--- config.mk ---
export PLATFORM = asap7
export DESIGN_NAME = subleq_run_ctrl
export DESIGN_NICKNAME = d
export VERILOG_FILES = /design/src/rtl/subleq_run_ctrl.sv
export SDC_FILE = /design/constraint.sdc
export NUM_CORES = 1
export LEC_CHECK = 0
export BUFFER_PORTS_ARGS = -buffer_cell BUFx2_ASAP7_75t_R
export CORE_UTILIZATION = 48
export CORNER = TC
export DETAILED_ROUTE_END_ITERATION = 8
export PLACE_DENSITY = 0.78
export SLEW_MARGIN = 20
export SYNTH_ARGS = -nofsm -noshare
export SYNTH_HDL_FRONTEND = slang
export SYNTH_SLANG_ARGS = --single-unit
--- constraint.sdc ---
# times in ps, capacitances in fF
create_clock -name i_clk -period 360 [get_ports i_clk]
set_clock_uncertainty 10 [all_clocks]
set_input_delay 18 -clock i_clk [delete_from_list [all_inputs] [get_ports i_clk]]
set_output_delay 18 -clock i_clk [all_outputs]
set_load 1 [all_outputs]
--- src/rtl/subleq_run_ctrl.sv ---
// rtl/subleq_run_ctrl.sv - run controller for the 8-bit subleq core: core reset, memory arbitration, stop detection
// Host owns the shared memory outside RUN; during RUN the core bus is snooped for halt, budget and abort.
module subleq_run_ctrl #(
  parameter int CNT_W = 16
) (
  input  logic             i_clk,
  input  logic             i_rstn,
  input  logic             i_start,
  input  logic             i_abort,
  input  logic [CNT_W-1:0] i_max_instr,
  input  logic             i_host_req,
  input  logic             i_host_we,
  input  logic [7:0]       i_host_addr,
  input  logic [7:0]       i_host_wdata,
  output logic             o_host_ack,
  output logic [7:0]       o_host_rdata,
  output logic             o_core_rstn,
  input  logic [7:0]       i_core_raddr,
  input  logic [7:0]       i_core_waddr,
  input  logic [7:0]       i_core_wdata,
  input  logic             i_core_we,
  output logic [7:0]       o_mem_raddr,
  output logic [7:0]       o_mem_waddr,
  output logic [7:0]       o_mem_wdata,
  output logic             o_mem_we,
  input  logic [7:0]       i_mem_rdata,
  output logic             o_busy,
  output logic             o_done,
  output logic             o_halt,
  output logic             o_timeout,
  output logic             o_aborted,
  output logic [CNT_W-1:0] o_instr_count
);

  typedef enum logic [1:0] {S_IDLE, S_RUN, S_STOP, S_DONE} state_e;

  state_e             state_q, state_d;
  logic               core_rstn_q, core_rstn_d;
  logic               host_ack_q, host_ack_d;
  logic [7:0]         host_rdata_q, host_rdata_d;
  logic               rd_pend_q, rd_pend_d;
  logic               wr_q, wr_d;
  logic               start_pend_q, start_pend_d;
  logic               halt_q, halt_d;
  logic               timeout_q, timeout_d;
  logic               aborted_q, aborted_d;
  logic [CNT_W-1:0]   count_q, count_d;
  logic [CNT_W-1:0]   budget_q, budget_d;
  logic [3:0]         phase_q, phase_d;
  logic [7:0]         base_q, base_d;
  logic [7:0]         target_q, target_d;
  logic               taken_q, taken_d;
  logic               abort_seen_q, abort_seen_d;

  logic new_req;
  logic start_req;
  logic abort_now;
  logic core_owns;

  // The ack cycle itself never re-accepts: the host is still holding req while it sees the ack.
  assign new_req   = i_host_req && !host_ack_q && !rd_pend_q;
  assign start_req = i_start || start_pend_q;
  assign abort_now = abort_seen_q || i_abort;
  assign core_owns = (state_q == S_RUN);

  always_comb begin
    state_d      = state_q;
    core_rstn_d  = core_rstn_q;
    host_ack_d   = 1'b0;
    host_rdata_d = host_rdata_q;
    rd_pend_d    = rd_pend_q;
    wr_d         = 1'b0;
    start_pend_d = start_pend_q;
    halt_d       = halt_q;
    timeout_d    = timeout_q;
    aborted_d    = aborted_q;
    count_d      = count_q;
    budget_d     = budget_q;
    phase_d      = phase_q;
    base_d       = base_q;
    target_d     = target_q;
    taken_d      = taken_q;
    abort_seen_d = abort_seen_q;

    case (state_q)
      S_IDLE, S_DONE: begin
        if (rd_pend_q) begin
          host_rdata_d = i_mem_rdata;
          host_ack_d   = 1'b1;
          rd_pend_d    = 1'b0;
        end else if (new_req) begin
          if (i_host_we) begin
            wr_d       = 1'b1;
            host_ack_d = 1'b1;
          end else begin
            rd_pend_d  = 1'b1;
          end
        end

        if (start_req) begin
          if (new_req || rd_pend_q) begin
            start_pend_d = 1'b1;
          end else begin
            start_pend_d = 1'b0;
            halt_d       = 1'b0;
            timeout_d    = 1'b0;
            aborted_d    = 1'b0;
            count_d      = '0;
            budget_d     = i_max_instr;
            phase_d      = 4'd0;
            abort_seen_d = 1'b0;
            core_rstn_d  = 1'b1;
            state_d      = S_RUN;
          end
        end
      end

      S_RUN: begin
        abort_seen_d = abort_now;
        phase_d      = (phase_q == 4'd11) ? 4'd0 : phase_q + 4'd1;
        case (phase_q)
          4'd0:  base_d   = i_core_raddr;
          4'd8:  taken_d  = ~i_core_wdata[7];
          4'd10: target_d = i_mem_rdata;
          4'd11: begin
            count_d      = count_q + CNT_W'(1);
            abort_seen_d = 1'b0;
            if (taken_q && (target_q == base_q)) begin
              halt_d      = 1'b1;
              state_d     = S_STOP;
              core_rstn_d = 1'b0;
            end else if ((budget_q != '0) && (count_d == budget_q)) begin
              timeout_d   = 1'b1;
              state_d     = S_STOP;
              core_rstn_d = 1'b0;
            end else if (abort_now) begin
              aborted_d   = 1'b1;
              state_d     = S_STOP;
              core_rstn_d = 1'b0;
            end
          end
          default: ;
        endcase
      end

      S_STOP: begin
        state_d = S_DONE;
      end

      default: state_d = S_IDLE;
    endcase
  end

  always_ff @(posedge i_clk) begin
    if (!i_rstn) begin
      state_q      <= S_IDLE;
      core_rstn_q  <= 1'b0;
      host_ack_q   <= 1'b0;
      host_rdata_q <= 8'd0;
      rd_pend_q    <= 1'b0;
      wr_q         <= 1'b0;
      start_pend_q <= 1'b0;
      halt_q       <= 1'b0;
      timeout_q    <= 1'b0;
      aborted_q    <= 1'b0;
      count_q      <= '0;
      budget_q     <= '0;
      phase_q      <= 4'd0;
      base_q       <= 8'd0;
      target_q     <= 8'd0;
      taken_q      <= 1'b0;
      abort_seen_q <= 1'b0;
    end else begin
      state_q      <= state_d;
      core_rstn_q  <= core_rstn_d;
      host_ack_q   <= host_ack_d;
      host_rdata_q <= host_rdata_d;
      rd_pend_q    <= rd_pend_d;
      wr_q         <= wr_d;
      start_pend_q <= start_pend_d;
      halt_q       <= halt_d;
      timeout_q    <= timeout_d;
      aborted_q    <= aborted_d;
      count_q      <= count_d;
      budget_q     <= budget_d;
      phase_q      <= phase_d;
      base_q       <= base_d;
      target_q     <= target_d;
      taken_q      <= taken_d;
      abort_seen_q <= abort_seen_d;
    end
  end

  // STOP keeps the host path selected with no write, so the parked core can never disturb memory.
  assign o_mem_raddr   = core_owns ? i_core_raddr : i_host_addr;
  assign o_mem_waddr   = core_owns ? i_core_waddr : i_host_addr;
  assign o_mem_wdata   = core_owns ? i_core_wdata : i_host_wdata;
  assign o_mem_we      = core_owns ? i_core_we    : wr_q;

  assign o_host_ack    = host_ack_q;
  assign o_host_rdata  = host_rdata_q;
  assign o_core_rstn   = core_rstn_q;
  assign o_busy        = (state_q == S_RUN) || (state_q == S_STOP);
  assign o_done        = (state_q == S_DONE);
  assign o_halt        = halt_q;
  assign o_timeout     = timeout_q;
  assign o_aborted     = aborted_q;
  assign o_instr_count = count_q;

endmodule

--- asap7_excerpts/config.mk ---
# Some lines of asap7/config.mk
# The design's config.mk overrides what is set with ?=.
export DONT_USE_CELLS          = *x1p*_ASAP7* *xp*_ASAP7*
export DONT_USE_CELLS          += SDF* ICG*
export IO_PLACER_H             ?= M4
export IO_PLACER_V             ?= M5
export MIN_ROUTING_LAYER       ?= M2
export MIN_CLK_ROUTING_LAYER   ?= M4
export MAX_ROUTING_LAYER       ?= M7
--- asap7_excerpts/tech.lef ---
# Some lines of asap7/lef/asap7_tech_1x_201209.lef
LAYER M1
  TYPE ROUTING ;
  DIRECTION VERTICAL ;
  PITCH 0.036 ;
  WIDTH 0.018 ;
END M1
LAYER M2
  TYPE ROUTING ;
  DIRECTION HORIZONTAL ;
  WIDTH 0.018 ;
  PITCH 0.045 0.036 ;
END M2
LAYER M3
  TYPE ROUTING ;
  DIRECTION VERTICAL ;
  PITCH 0.036 ;
  WIDTH 0.018 ;
END M3
LAYER M4
  TYPE ROUTING ;
  DIRECTION HORIZONTAL ;
  PITCH 0.048 ;
  WIDTH 0.024 ;
END M4
LAYER M5
  TYPE ROUTING ;
  DIRECTION VERTICAL ;
  PITCH 0.048 ;
  WIDTH 0.024 ;
END M5
LAYER M6
  TYPE ROUTING ;
  DIRECTION HORIZONTAL ;
  PITCH 0.064 ;
  WIDTH 0.032 ;
END M6
LAYER M7
  TYPE ROUTING ;
  DIRECTION VERTICAL ;
  PITCH 0.064 ;
  WIDTH 0.032 ;
  TYPE ROUTING ;
  DIRECTION VERTICAL ;
END M7
# Some lines of asap7/lef/asap7sc7p5t_28_R_1x_220121a.lef
SITE asap7sc7p5t
  CLASS CORE ;
  SIZE 0.054 BY 0.270 ;
END asap7sc7p5t
--- asap7_excerpts/setRC.tcl ---
# Some lines of asap7/setRC.tcl
# Resistance in kohm and capacitance in fF, per um of wire. Final timing uses extracted values instead.
set_layer_rc -layer M2 -resistance 4.62311E-02 -capacitance 1.84542E-01
set_layer_rc -layer M3 -resistance 3.63251E-02 -capacitance 1.53955E-01
set_layer_rc -layer M4 -resistance 2.03083E-02 -capacitance 1.89434E-01
set_layer_rc -layer M5 -resistance 1.93005E-02 -capacitance 1.71593E-01
set_layer_rc -layer M6 -resistance 1.18619E-02 -capacitance 1.76146E-01
set_layer_rc -layer M7 -resistance 1.25311E-02 -capacitance 1.47030E-01
set_wire_rc -signal -resistance 3.23151E-02 -capacitance 1.73323E-01
set_wire_rc -clock -resistance 5.13971E-02 -capacitance 1.44549E-01
--- asap7_excerpts/cells.lib ---
/* Parts of the Liberty data used for synthesis and timing (excerpt, values as in the source).
   Cells: for some kinds of gate, the type with the most total area after synthesis of the first
   run. It also covers part of the worst setup path after synthesis of the first run. Delay tables
   are given for some arcs of that path, cut to the rows and columns near its slews and loads. The
   other tables are samples, cut to their first index points. All files have the units and
   conditions of the first. Other cells, attributes and tables are omitted. */
/* asap7/lib/NLDM/asap7sc7p5t_AO_RVT_TT_nldm_211120.lib.gz */
library (asap7sc7p5t_AO_RVT_TT_nldm_211120) {
  delay_model : table_lookup;
  capacitive_load_unit (1,ff);
  leakage_power_unit : "1pW";
  time_unit : "1ps";
  voltage_unit : "1V";
  nom_temperature : 25;
  nom_voltage : 0.7;
  operating_conditions (PVT_0P7V_25C) {
    process : 1;
    temperature : 25;
    voltage : 0.7;
  }
  lu_table_template (delay_template_7x7_x1) {
    variable_1 : input_net_transition;
    variable_2 : total_output_net_capacitance;
  }
  cell (AO21x1_ASAP7_75t_R) {
    area : 0.08748;
    leakage_power () {
      value : 121.333;
    }
    pin (Y) {
      direction : output;
      function : "(A1 * A2) + (B)";
      max_capacitance : 46.08;
    }
    pin (A1) {
      direction : input;
      capacitance : 0.556025;
      rise_capacitance : 0.556025;
      fall_capacitance : 0.547479;
    }
    pin (A2) {
      direction : input;
      capacitance : 0.57002;
      rise_capacitance : 0.57002;
      fall_capacitance : 0.56961;
    }
    pin (B) {
      direction : input;
      capacitance : 0.570737;
      rise_capacitance : 0.56451;
      fall_capacitance : 0.570737;
    }
  }
  cell (AO21x2_ASAP7_75t_R) {
    area : 0.10206;
    pin (Y) {
      direction : output;
      function : "(A1 * A2) + (B)";
      max_capacitance : 92.16;
      timing () {
        related_pin : "A2";
        timing_sense : positive_unate;
        timing_type : combinational;
        cell_rise (delay_template_7x7_x1) {
          index_1 ("10, 20");
          index_2 ("1.44, 2.88, 5.76, 11.52");
          values ( \
            "21.8529, 25.5125, 31.8689, 43.641", \
            "24.8748, 28.5894, 34.9262, 46.6933" \
          );
        }
      }
    }
    pin (A1) {
      direction : input;
      capacitance : 0.556339;
      rise_capacitance : 0.556339;
      fall_capacitance : 0.548766;
    }
    pin (A2) {
      direction : input;
      capacitance : 0.5718;
      rise_capacitance : 0.5718;
      fall_capacitance : 0.571398;
    }
    pin (B) {
      direction : input;
      capacitance : 0.572446;
      rise_capacitance : 0.565206;
      fall_capacitance : 0.572446;
    }
  }
}
/* asap7/lib/NLDM/asap7sc7p5t_INVBUF_RVT_TT_nldm_220122.lib.gz */
library (asap7sc7p5t_INVBUF_RVT_TT_nldm_211120) {
  lu_table_template (delay_template_7x7_x1) {
    variable_1 : input_net_transition;
    variable_2 : total_output_net_capacitance;
  }
  cell (BUFx6f_ASAP7_75t_R) {
    area : 0.1458;
    pin (Y) {
      direction : output;
      function : "A";
      max_capacitance : 184.32;
      timing () {
        related_pin : "A";
        timing_sense : positive_unate;
        timing_type : combinational;
        cell_fall (delay_template_7x7_x1) {
          index_1 ("20, 40");
          index_2 ("2.88, 5.76, 11.52");
          values ( \
            "21.2604, 23.4789, 27.2467", \
            "27.2737, 29.6023, 33.501" \
          );
        }
      }
    }
    pin (A) {
      direction : input;
      capacitance : 1.20287;
      rise_capacitance : 1.20169;
      fall_capacitance : 1.20287;
    }
  }
}
/* asap7/lib/NLDM/asap7sc7p5t_OA_RVT_TT_nldm_211120.lib.gz */
library (asap7sc7p5t_OA_RVT_TT_nldm_211120) {
  power_lut_template (power_template_7x7_x1) {
    variable_1 : input_transition_time;
    variable_2 : total_output_net_capacitance;
  }
  cell (OA211x2_ASAP7_75t_R) {
    area : 0.11664;
    leakage_power () {
      value : 158.446;
    }
    pin (Y) {
      direction : output;
      function : "(A1 * B * C) + (A2 * B * C)";
      max_capacitance : 92.16;
      internal_power () {
        related_pin : "C";
        when : "(!A1 * A2 * B)";
        rise_power (power_template_7x7_x1) {
          index_1 ("5, 10");
          index_2 ("1.44, 2.88");
          values ( \
            "0.182451, 0.188444", \
            "0.18054, 0.186668" \
          );
        }
      }
    }
    pin (A1) {
      direction : input;
      capacitance : 0.488092;
      rise_capacitance : 0.483123;
      fall_capacitance : 0.488092;
    }
    pin (A2) {
      direction : input;
      capacitance : 0.516908;
      rise_capacitance : 0.516651;
      fall_capacitance : 0.516908;
    }
    pin (B) {
      direction : input;
      capacitance : 0.393812;
      rise_capacitance : 0.393812;
      fall_capacitance : 0.387549;
    }
    pin (C) {
      direction : input;
      capacitance : 0.404454;
      rise_capacitance : 0.404454;
      fall_capacitance : 0.395856;
    }
  }
}
/* asap7/lib/NLDM/asap7sc7p5t_SEQ_RVT_TT_nldm_220123.lib */
library (asap7sc7p5t_SEQ_RVT_TT_nldm_220123) {
  power_lut_template (passive_power_template_7x1) {
    variable_1 : input_transition_time;
  }
  cell (DFFHQNx1_ASAP7_75t_R) {
    area : 0.2916;
    leakage_power () {
      value : 229.737;
    }
    pin (QN) {
      direction : output;
      function : "IQN";
      max_capacitance : 46.08;
    }
    pin (CLK) {
      direction : input;
      capacitance : 0.474736;
      rise_capacitance : 0.474467;
      fall_capacitance : 0.474736;
      internal_power () {
        when : "(!D * !QN)";
        fall_power (passive_power_template_7x1) {
          index_1 ("5, 10, 20");
          values ( \
            "0.573837, 0.570405, 0.564506" \
          );
        }
      }
    }
    pin (D) {
      direction : input;
      capacitance : 0.558822;
      rise_capacitance : 0.558822;
      fall_capacitance : 0.555706;
    }
    ff (IQN,IQNN) {
      clocked_on : "CLK";
      next_state : "!D";
    }
  }
}
/* asap7/lib/NLDM/asap7sc7p5t_SIMPLE_RVT_TT_nldm_211120.lib.gz */
library (asap7sc7p5t_SIMPLE_RVT_TT_nldm_211120) {
  lu_table_template (delay_template_7x7_x1) {
    variable_1 : input_net_transition;
    variable_2 : total_output_net_capacitance;
  }
  cell (AND5x1_ASAP7_75t_R) {
    area : 0.11664;
    pin (Y) {
      direction : output;
      function : "(A * B * C * D * E)";
      max_capacitance : 368.64;
      timing () {
        related_pin : "D";
        timing_sense : positive_unate;
        timing_type : combinational;
        cell_rise (delay_template_7x7_x1) {
          index_1 ("10, 20, 40, 80");
          index_2 ("5.76, 11.52");
          values ( \
            "61.2407, 84.7712", \
            "63.0427, 86.5839", \
            "66.12, 89.6583", \
            "71.088, 94.7693" \
          );
        }
      }
    }
    pin (A) {
      direction : input;
      capacitance : 0.515454;
      rise_capacitance : 0.513543;
      fall_capacitance : 0.515454;
    }
    pin (B) {
      direction : input;
      capacitance : 0.467662;
      rise_capacitance : 0.467662;
      fall_capacitance : 0.45698;
    }
    pin (C) {
      direction : input;
      capacitance : 0.466734;
      rise_capacitance : 0.466734;
      fall_capacitance : 0.454886;
    }
    pin (D) {
      direction : input;
      capacitance : 0.468173;
      rise_capacitance : 0.468173;
      fall_capacitance : 0.455267;
    }
    pin (E) {
      direction : input;
      capacitance : 0.505024;
      rise_capacitance : 0.505024;
      fall_capacitance : 0.491115;
    }
  }
  cell (NAND3x1_ASAP7_75t_R) {
    area : 0.16038;
    pin (Y) {
      direction : output;
      function : "(!A) + (!B) + (!C)";
      max_capacitance : 46.08;
      timing () {
        related_pin : "C";
        timing_sense : negative_unate;
        timing_type : combinational;
        cell_rise (delay_template_7x7_x1) {
          index_1 ("20, 40");
          index_2 ("0.72, 1.44, 2.88");
          values ( \
            "19.6811, 22.6392, 28.6298", \
            "26.6235, 30.1082, 36.1532" \
          );
        }
      }
    }
    pin (A) {
      direction : input;
      capacitance : 1.29358;
      rise_capacitance : 1.29249;
      fall_capacitance : 1.29358;
    }
    pin (B) {
      direction : input;
      capacitance : 1.26033;
      rise_capacitance : 1.26033;
      fall_capacitance : 1.20717;
    }
    pin (C) {
      direction : input;
      capacitance : 1.208;
      rise_capacitance : 1.208;
      fall_capacitance : 1.14982;
    }
  }
  cell (OR4x1_ASAP7_75t_R) {
    area : 0.10206;
    pin (Y) {
      direction : output;
      function : "(A) + (B) + (C) + (D)";
      max_capacitance : 46.08;
      timing () {
        related_pin : "C";
        timing_sense : positive_unate;
        timing_type : combinational;
        cell_fall (delay_template_7x7_x1) {
          index_1 ("10, 20, 40");
          index_2 ("1.44, 2.88");
          values ( \
            "41.0928, 47.6996", \
            "43.1296, 49.7185", \
            "46.9748, 53.553" \
          );
        }
      }
    }
    pin (A) {
      direction : input;
      capacitance : 0.596175;
      rise_capacitance : 0.596175;
      fall_capacitance : 0.592498;
    }
    pin (B) {
      direction : input;
      capacitance : 0.551855;
      rise_capacitance : 0.541074;
      fall_capacitance : 0.551855;
    }
    pin (C) {
      direction : input;
      capacitance : 0.547777;
      rise_capacitance : 0.537029;
      fall_capacitance : 0.547777;
    }
    pin (D) {
      direction : input;
      capacitance : 0.567232;
      rise_capacitance : 0.554792;
      fall_capacitance : 0.567232;
    }
  }
}
### Cells and area after synthesis of the first run, for the excerpt's cell types

Instances and area
* DFFHQNx1: number 72, area 20.995 um^2
* OA211x2: number 44, area 5.132 um^2
* AO21x1: number 50, area 4.374 um^2
* OR4x1: number 8, area 0.816 um^2
* AND5x1: number 6, area 0.700 um^2
* NAND3x1: number 2, area 0.321 um^2
* BUFx6f: number 1, area 0.146 um^2
* AO21x2: number 1, area 0.102 um^2
* other types (26): number 276, area 25.471 um^2
* total: number 460, area 58.058 um^2

### Worst setup path after synthesis of the first run, arc by arc

No wires, ideal clock.

* path type: register -> register
* clock arrival at the launching flip-flop: 0.0 ps

Arcs
* DFFHQNx1: pins CLK->QN, edge in and out rise->fall, input transition 0.0 ps, load 1.20 fF, arc delay 47.2 ps
* BUFx6f: pins A->Y, edge in and out fall->fall, input transition 22.9 ps, load 5.40 fF, arc delay 24.1 ps
* OR4x1: pins C->Y, edge in and out fall->fall, input transition 11.1 ps, load 2.70 fF, arc delay 47.1 ps
* OR4x2: pins D->Y, edge in and out fall->fall, input transition 27.6 ps, load 4.44 fF, arc delay 58.4 ps
* NAND3x1: pins C->Y, edge in and out fall->rise, input transition 28.0 ps, load 0.47 fF, arc delay 21.4 ps
* AND5x1: pins D->Y, edge in and out rise->rise, input transition 20.9 ps, load 0.98 fF, arc delay 43.6 ps
* AND5x2: pins C->Y, edge in and out rise->rise, input transition 18.9 ps, load 1.56 fF, arc delay 41.4 ps
* AO21x2: pins A2->Y, edge in and out rise->rise, input transition 17.3 ps, load 2.91 fF, arc delay 27.8 ps
* AO31x2: pins A1->Y, edge in and out rise->rise, input transition 18.3 ps, load 0.58 fF, arc delay 22.2 ps
* AND3x2: pins C->Y, edge in and out rise->rise, input transition 10.1 ps, load 0.56 fF, arc delay 26.9 ps

* arrival: 360.1 ps
* required time: 329.8 ps
* slack: -30.2 ps

==> qor.csv, run 1 <==
metric,value,unit
H-tree depth,3,
"Warnings, synthesis",1,
drc violations,0,
routed wl M3,649,um
Yosys cell types,34,
clock sinks,72,
Clock Latency Late Sink,64,ps
Worst-path clk slew,25,ps
wire length on M2,517,um
Via density,6.75,
n_diodes,0,
Core Area,118,um2
Worst Hold Path Cells,5,
total I/O pin count,127,
via count,5126,
min-delay worst type,input port to flop,
Reg2Reg Depth,8,
critical path data arrival time,402,ps
RR Endpoint,state_q[1],
CTS Buf Count,9,
Routed wire per std cell,1.82,um
Max-Cap Viols,0,
Synth area leader,DFFHQNx1,
die height,13.0,um
RSZ-0062 raised after global routing,true,
"reg-to-reg slack, setup",-0.5,ps
Final Setup Violations,1,
Die Wd,13.0,um
GR Overflow Total,0,
DR WL M4,133,um
worst slew pin tran,133,ps
failing checks,negative setup slack,
first-pass GRT wire length,2240,um
drt first pass iters,4,
fmax,2.77,GHz
Most used DFF post-synth,DFFHQNx1,
share of layout cells above drive strength 1,54.5,%
critical-path maximum fanout,5,
DRT iter0 DRCs,161,
synthesized instance count,460,
Overall Power,1040,uW
total wire length,1380,um
root buf cell,BUFx4,
Placement Rows,40,
period utilisation layout,100,%
Initial Utilization,49.0,%
Post-Synthesis Cell Area,58.1,um2
vias in the first global route,4994,
Highest Signal Layer,M5,
gr usage total,10.2,%
startpoint types,flop,
Final GP Congestion,0.562,
R2R Path Start,o_instr_count[6],
largest cells by area after synthesis,"DFFHQNx1 36%, OA211x2 8.8%, AO21x1 7.5%, XNOR2x2 7.2%, NAND2x1 6.6%",
pre-CTS setup slack,-1.69,ps
sequential area share after synthesis,36.2,%
largest net degree at the start of global routing,39,
Worst Hold Launch,i_abort,
most frequent cell after synthesis,DFFHQNx1,
asr flop ratio synth,0,%
min cycle time layout,361,ps
nets@finish,745,
Leak,0.0737,uW
area fraction of the dominant cell type after synthesis,36.2,%
critical setup path kind,flop to flop,
Power Dens Cells,13500,nW/um2
Hold Path End,abort_seen_q,
fin worst setup slack,-0.539,ps
Mean Syn Cell Area,0.126,um2
CP Data Required Time,401,ps
Fillers,597,
Final Hold Fails,0,
Slew headroom,58.4,%
VDD IR max,7.01,mV
Post-Syn Nets,531,
Routed Antenna Nets,0,
outcome,finished with violations,
Crit. End Element,flop,
fin. max-slew vios,0,
Clock Tree Buf Depth,2,
Yosys reg bits,72,
dpl hpwl,1040,um
PortBufs,126,
full die area,169,um2
top cells by instance count after synthesis,"72 x DFFHQNx1, 51 x INVx1, 50 x AO21x1",
CTS tree,built,
area grow syn2layout,33.7,%
[cell type report]
cell class	instances	area, um2	area share (%)
repair buffers	236	17.8	22.9
clock inverters	5	0.467	0.601
inverters	51	2.23	2.87
well taps	80	2.33	3.01
multi-input cells	304	32.6	42.0
flip-flops and latches	72	21.0	27.0
clock buffers	11	1.24	1.60
[what timing repair did]
action	4_1_cts	5_1_grt
hold buffers	74	0
resized for setup	0	1
setup buffers	0	2
cloned	0	0
endpoints found under the setup margin	1	5
pin swaps	7	3
hold endpoints to repair	53	0
[per-stage QoR]
stage,cell area [um2],hold slack (ps),setup TNS [ps],utilization [%],instances
3_3_place_gp,70.3,33.9,-0.748,59.4,667
3_5_place_dp,70.3,35.4,-1.69,59.4,667
5_1_grt,77.6,2.51,-26.7,65.6,759
6_report,77.6,6.42,-0.539,65.6,759
4_1_cts,77.4,4.55,-0.800,65.4,757
2_1_floorplan,58.2,13.0,-39.8,-,460
[registers in the layout, indices dropped and copies added (netlist names)]
| register | flops |
|---|---|
| budget_q | 16 |
| o_instr_count | 16 |
| base_q | 8 |
| o_host_rdata | 8 |
| target_q | 8 |
| phase_q | 4 |
| state_q | 2 |
| abort_seen_q | 1 |
| o_aborted | 1 |
| o_core_rstn | 1 |
| o_halt | 1 |
| o_host_ack | 1 |
| o_timeout | 1 |
| rd_pend_q | 1 |
| start_pend_q | 1 |
| taken_q | 1 |
| wr_q | 1 |
[placed cells by master, fill, tap and decap left out, drive strengths merged]
cell and count:
AND2 15, AND3 24, AND4 7, AND5 7
AO21 51, AO221 3, AO31 1, AO32 5
AOI21 1, BUF 247, DFFHQN 72, INV 56
MAJ 1, NAND2 44, NAND3 2, NOR2 13
NOR3 1, OA21 12, OA211 44, OAI21 9
OAI22 1, OR2 6, OR3 10, OR4 9
OR5 6, XNOR2 27, XOR2 5
[critical path, stage by stage (launching register included)]
cell and delay [ps]:
DFFHQNx1 56, OR4x1 52, OR3x2 46, OR3x1 34
XNOR2x2 32, AND5x2 41, AO21x2 27, AO31x2 23
AND3x2 27
[report_power, final]
part | internal [uW] | switching [uW]
Clock | 69.3 | 91.7
Combinational | 281 | 231
Sequential | 325 | 45.9
[how the worst max path moves through the flow]
stage	start	endpoint	slack (ps)	cells past startpoint
CTS	o_instr_count[5]	state_q[1]	-0.8	8
finish	o_instr_count[6]	state_q[1]	-0.5	8
detailed placement	o_instr_count[6]	state_q[1]	-2	8
global route	o_instr_count[6]	state_q[1]	-10	8
floorplan	o_instr_count[5]	state_q[1]	-15	9
global placement	o_instr_count[3]	state_q[1]	-0.7	8
[cell families after synthesis]
family	after synthesis	share of synthesized area [%]
fa+ha+maj	1	0.226
compound gates	127	23.1
flops	72	36.2
xor+xnor	32	8.86
simple gates	144	23.5
buf+inv	84	8.16
[routing by layer]
| layer | up-vias | global-route usage (%) |
|---|---|---|
| M1 | 2024 | - |
| M2 | 2682 | 22.9 |
| M3 | 331 | 19.7 |
| M4 | 89 | 3.09 |
| M5 | 0 | 4.23 |
| M6 | 0 | 0 |
| M7 | - | 0 |
No activity file was read; power rests on OpenSTA's default activity.
==> run 2, diff against run 1 <==
- PLACE_DENSITY: 0.78 -> 0.82
==> run 2 against run 1 <==
  * The run still ends with negative setup slack unresolved
  * Via count rose by 1.2%
  * Register-to-register slack got worse by 4 ps
  * Sequential power barely moved
  * Critical path type unchanged
  * Largest power group unchanged
==> qor.csv, run 2 (synthesized netlist as in run 1, its figures left out) <==
metric,value,unit
Die Wd,13.0,um
Crit. End Element,flop,
outcome,finished with violations,
dpl hpwl,1010,um
critical path data arrival time,405,ps
first-pass GRT wire length,2280,um
routed wl M3,677,um
die height,13.0,um
wire length on M2,490,um
Overall Power,1080,uW
Placement Rows,40,
nets@finish,741,
Power Dens Cells,13900,nW/um2
gr usage total,10.3,%
Reg2Reg Depth,9,
worst slew pin tran,136,ps
fin. max-slew vios,0,
Routed wire per std cell,1.85,um
root buf cell,BUFx4,
Leak,0.0740,uW
vias in the first global route,4923,
CP cell instances,"BUFx3, OR5x1, OR2x2, AO221x1, AND5x2, AND5x2, AO21x2, NAND3x1, AND3x2",
DRT iter0 DRCs,207,
n_diodes,0,
drt first pass iters,4,
largest net degree at the start of global routing,34,
Slew headroom,57.6,%
failing checks,negative setup slack,
GR Overflow Total,0,
DR WL M4,146,um
Worst Hold Path Cells,5,
Initial Utilization,49.0,%
min cycle time layout,365,ps
Max-Cap Viols,0,
Worst-path clk slew,24,ps
critical-path maximum fanout,7,
area grow syn2layout,34.3,%
total I/O pin count,127,
Clock Latency Late Sink,63,ps
post-route cell area,78.0,um2
most frequent cells in the layout,"202 x BUFx2, 72 x DFFHQNx1, 51 x INVx1, 50 x AO21x1, 44 x OA211x2",
PortBufs,126,
critical-path cell with the highest stage delay,DFFHQNx1,
biggest cell delay along the critical path,57,ps
clock sinks,72,
Via density,6.87,
Final GP Congestion,0.559,
full die area,169,um2
CTS tree,built,
fin worst setup slack,-4.62,ps
Routed Antenna Nets,0,
Fillers,569,
total wire length,1400,um
period utilisation layout,101,%
CP dominant cell by count,AND5x2,
CTS Buf Count,9,
min-delay worst type,input port to flop,
VDD IR max,6.14,mV
H-tree depth,3,
startpoint types,flop,
drc violations,0,
Setup TNS,-12.7,ps
Clock Tree Buf Depth,2,
worst hold slack,8.15,ps
Final Hold Fails,0,
"most common cell after layout, fill and taps aside",BUFx2,
Core Area,118,um2
RSZ-0062 raised after global routing,true,
Final Setup Violations,4,
fmax,2.74,GHz
via count,5189,
placed cell areas,69.9,um2
CP Data Required Time,401,ps
Util after Layout,65.9,%
critical setup path kind,flop to flop,
share of layout cells above drive strength 1,54.4,%
## run 2: layout make-up
class / count / area (um2) / area share, %
Multi-Input combinational cell: 304 / 32.7 / 42.0
Sequential cell: 72 / 21.0 / 26.9
Timing Repair Buffer: 232 / 17.5 / 22.5
Tap cell: 80 / 2.33 / 2.99
Inverter: 51 / 2.23 / 2.86
Clock buffer: 14 / 1.95 / 2.51
Clock inverter: 2 / 0.175 / 0.224
## run 2: power by group
part / internal, uW / switching [uW]
Sequential: 325 / 46.2
Clock: 106 / 86.5
Combinational: 285 / 231
Total: 717 / 363
## run 2: path summary, 6_finish.rpt
check        slack, ps         startpoint           endpoint
min reg2reg         55  o_instr_count[13]  o_instr_count[13]
max                 -5   o_instr_count[1]        o_core_rstn
max reg2reg         -5   o_instr_count[1]        o_core_rstn
min                  8            i_abort       abort_seen_q
## run 2: what timing repair did
action / CTS / global route
resized for setup: 0 / 2
endpoints found under the setup margin: 4 / 5
endpoints found under the hold margin: 47 / 0
hold buffers: 75 / 0
pin swaps: 9 / 1
setup buffers: 2 / 1
cloned: 0 / 0
## run 2: worst max-delay path, delay by kind of cell, from the launching register on
family | cells | cell delay [ps]
AO/OA/AOI/OAI | 2 | 62
buffers and inverters | 1 | 29
flip-flops | 1 | 57
AND/OR/NAND/NOR | 6 | 193
## run 2: metrics by stage
stage               std cells  setup slack, ps
global route              755            -12.9
detailed placement        661            -5.57
floorplan                 460            -15.4
CTS                       754            -2.54
global placement          661            -1.55
finish                    755            -4.62
## run 2: per-layer routing
layer  track usage [%]  share of wire [%]
M3                20.8                 48
M6                   0                  0
M5                4.57                5.9
M2                22.5                 35
M4                2.54                 10
M7                   0                  0
==> run 3, diff against run 2 <==
- HOLD_SLACK_MARGIN: not set -> 10.0
==> run 3 against run 2 <==
  * The run still ends with negative setup slack unresolved
  * Worst setup slack better by 0.70 ps
  * Clock power about the same
  * Hold slack better by 4.3 ps
  * Utilization up 2.2 points
  * Cell count up 4.8%
  * Fmax up 0.19%
==> qor.csv, run 3 (synthesized netlist as in run 1, its figures left out) <==
metric,value,unit
Leak,0.0774,uW
clock sinks,72,
Max-Cap Viols,0,
gr usage total,10.6,%
Final Hold Fails,0,
Clock Latency Late Sink,63,ps
total wire length,1470,um
largest net degree at the start of global routing,34,
worst slew pin tran,138,ps
Slew headroom,56.9,%
H-tree depth,3,
dpl hpwl,1010,um
nets@finish,777,
Clock Tree Buf Depth,2,
RR Endpoint,state_q[1],
n_diodes,0,
Final Setup Violations,4,
DRT iter0 DRCs,213,
Reg2Reg Depth,8,
area grow syn2layout,38.8,%
full die area,169,um2
Crit. End Element,flop,
Setup TNS,-10.6,ps
Routed wire per std cell,1.86,um
GR Overflow Total,0,
fin. max-slew vios,0,
Placement Rows,40,
critical path data arrival time,405,ps
CTS Buf Count,9,
crit path launch,o_instr_count[5],
min-delay worst type,input port to flop,
Die Wd,13.0,um
first-pass GRT wire length,2350,um
"reg-to-reg slack, setup",-4,ps
Power Dens Cells,13700,nW/um2
die height,13.0,um
Worst Hold Launch,i_core_raddr[4],
Via density,6.81,
Worst-path clk slew,23,ps
period utilisation layout,101,%
R2R Path Start,o_instr_count[5],
CP endpoint,state_q[1],
share of layout cells above drive strength 1,56.7,%
root buf cell,BUFx4,
Core Area,118,um2
PortBufs,126,
Final GP Congestion,0.559,
vias in the first global route,5150,
fin worst setup slack,-3.92,ps
worst hold slack,12.5,ps
"most common cell after layout, fill and taps aside",BUFx2,
drt first pass iters,4,
drc violations,0,
Initial Utilization,49.0,%
critical setup path kind,flop to flop,
via count,5383,
CTS tree,built,
outcome,finished with violations,
startpoint types,flop,
total I/O pin count,127,
critical-path maximum fanout,5,
Routed Antenna Nets,0,
most frequent cells in the layout,"238 x BUFx2, 72 x DFFHQNx1, 51 x INVx1, 50 x AO21x1, 44 x OA211x2",
VDD IR max,6.18,mV
failing checks,negative setup slack,
min cycle time layout,364,ps
CP Data Required Time,401,ps
RSZ-0062 raised after global routing,true,
fmax,2.75,GHz
run 3: changes by cell type in the layout (fill, tap and decap cells not counted), sizes merged:
cell / change
BUF: +36
run 3: routing by layer:
layer	up-vias	track usage (%)	routed length [um]
M4	100	2.58	162
M5	0	4.57	87
M2	2780	22.9	496
M1	2087	-	-
M6	0	0	0
M3	416	21.8	723
M7	-	0	0
run 3: timing repair:
action | in CTS | in global routing
setup buffers | 2 | 1
gates cloned | 0 | 0
hold buffers | 102 | 9
endpoints found under the setup margin | 4 | 5
pin swaps | 9 | 1
gates resized for setup | 0 | 2
endpoints found under the hold margin | 51 | 9
run 3: how the worst min path moves through the flow:
stage,end,cells after the start
2_1_floorplan,wr_q,1
3_3_place_gp,wr_q,2
3_5_place_dp,wr_q,2
4_1_cts,o_host_rdata[3],4
5_1_grt,base_q[4],4
6_report,base_q[4],4
run 3: where the power goes:
part           switching [uW]  total [uW]  internal [uW]  leakage [uW]
logic                     239         542            304        0.0586
clock network            85.7         192            106       0.00281
registers                46.6         372            326        0.0160
run 3: cell type report:
class / instances / area, um2
Multi-Input combinational cell: 304 / 32.7
Timing Repair Buffer: 268 / 20.2
Tap cell: 80 / 2.33
Sequential cell: 72 / 21.0
Clock buffer: 14 / 1.95
Fill cell: 546 / 37.8
Inverter: 51 / 2.23
Clock inverter: 2 / 0.175
run 3: critical path: stages, from the launching register on:
cell      delay (ps)
DFFHQNx1          56
OR4x1             53
OR3x2             46
XNOR2x2           31
AND5x1            42
AND5x2            34
AO21x2            28
AO31x2            23
AND3x2            28
run 3: through the flow:
step           setup slack, ps  total power [uW]  util [%]  cells  cell area, um2
2_1_floorplan            -15.4               767         -    460            58.2
3_3_place_gp             -1.55               861      59.0    661            69.9
3_5_place_dp             -5.57               869      59.0    661            69.9
4_1_cts                  -2.54              1090      67.3    781            79.6
5_1_grt                  -12.8              1140      68.1    791            80.6
6_report                 -3.92              1110      68.1    791            80.6
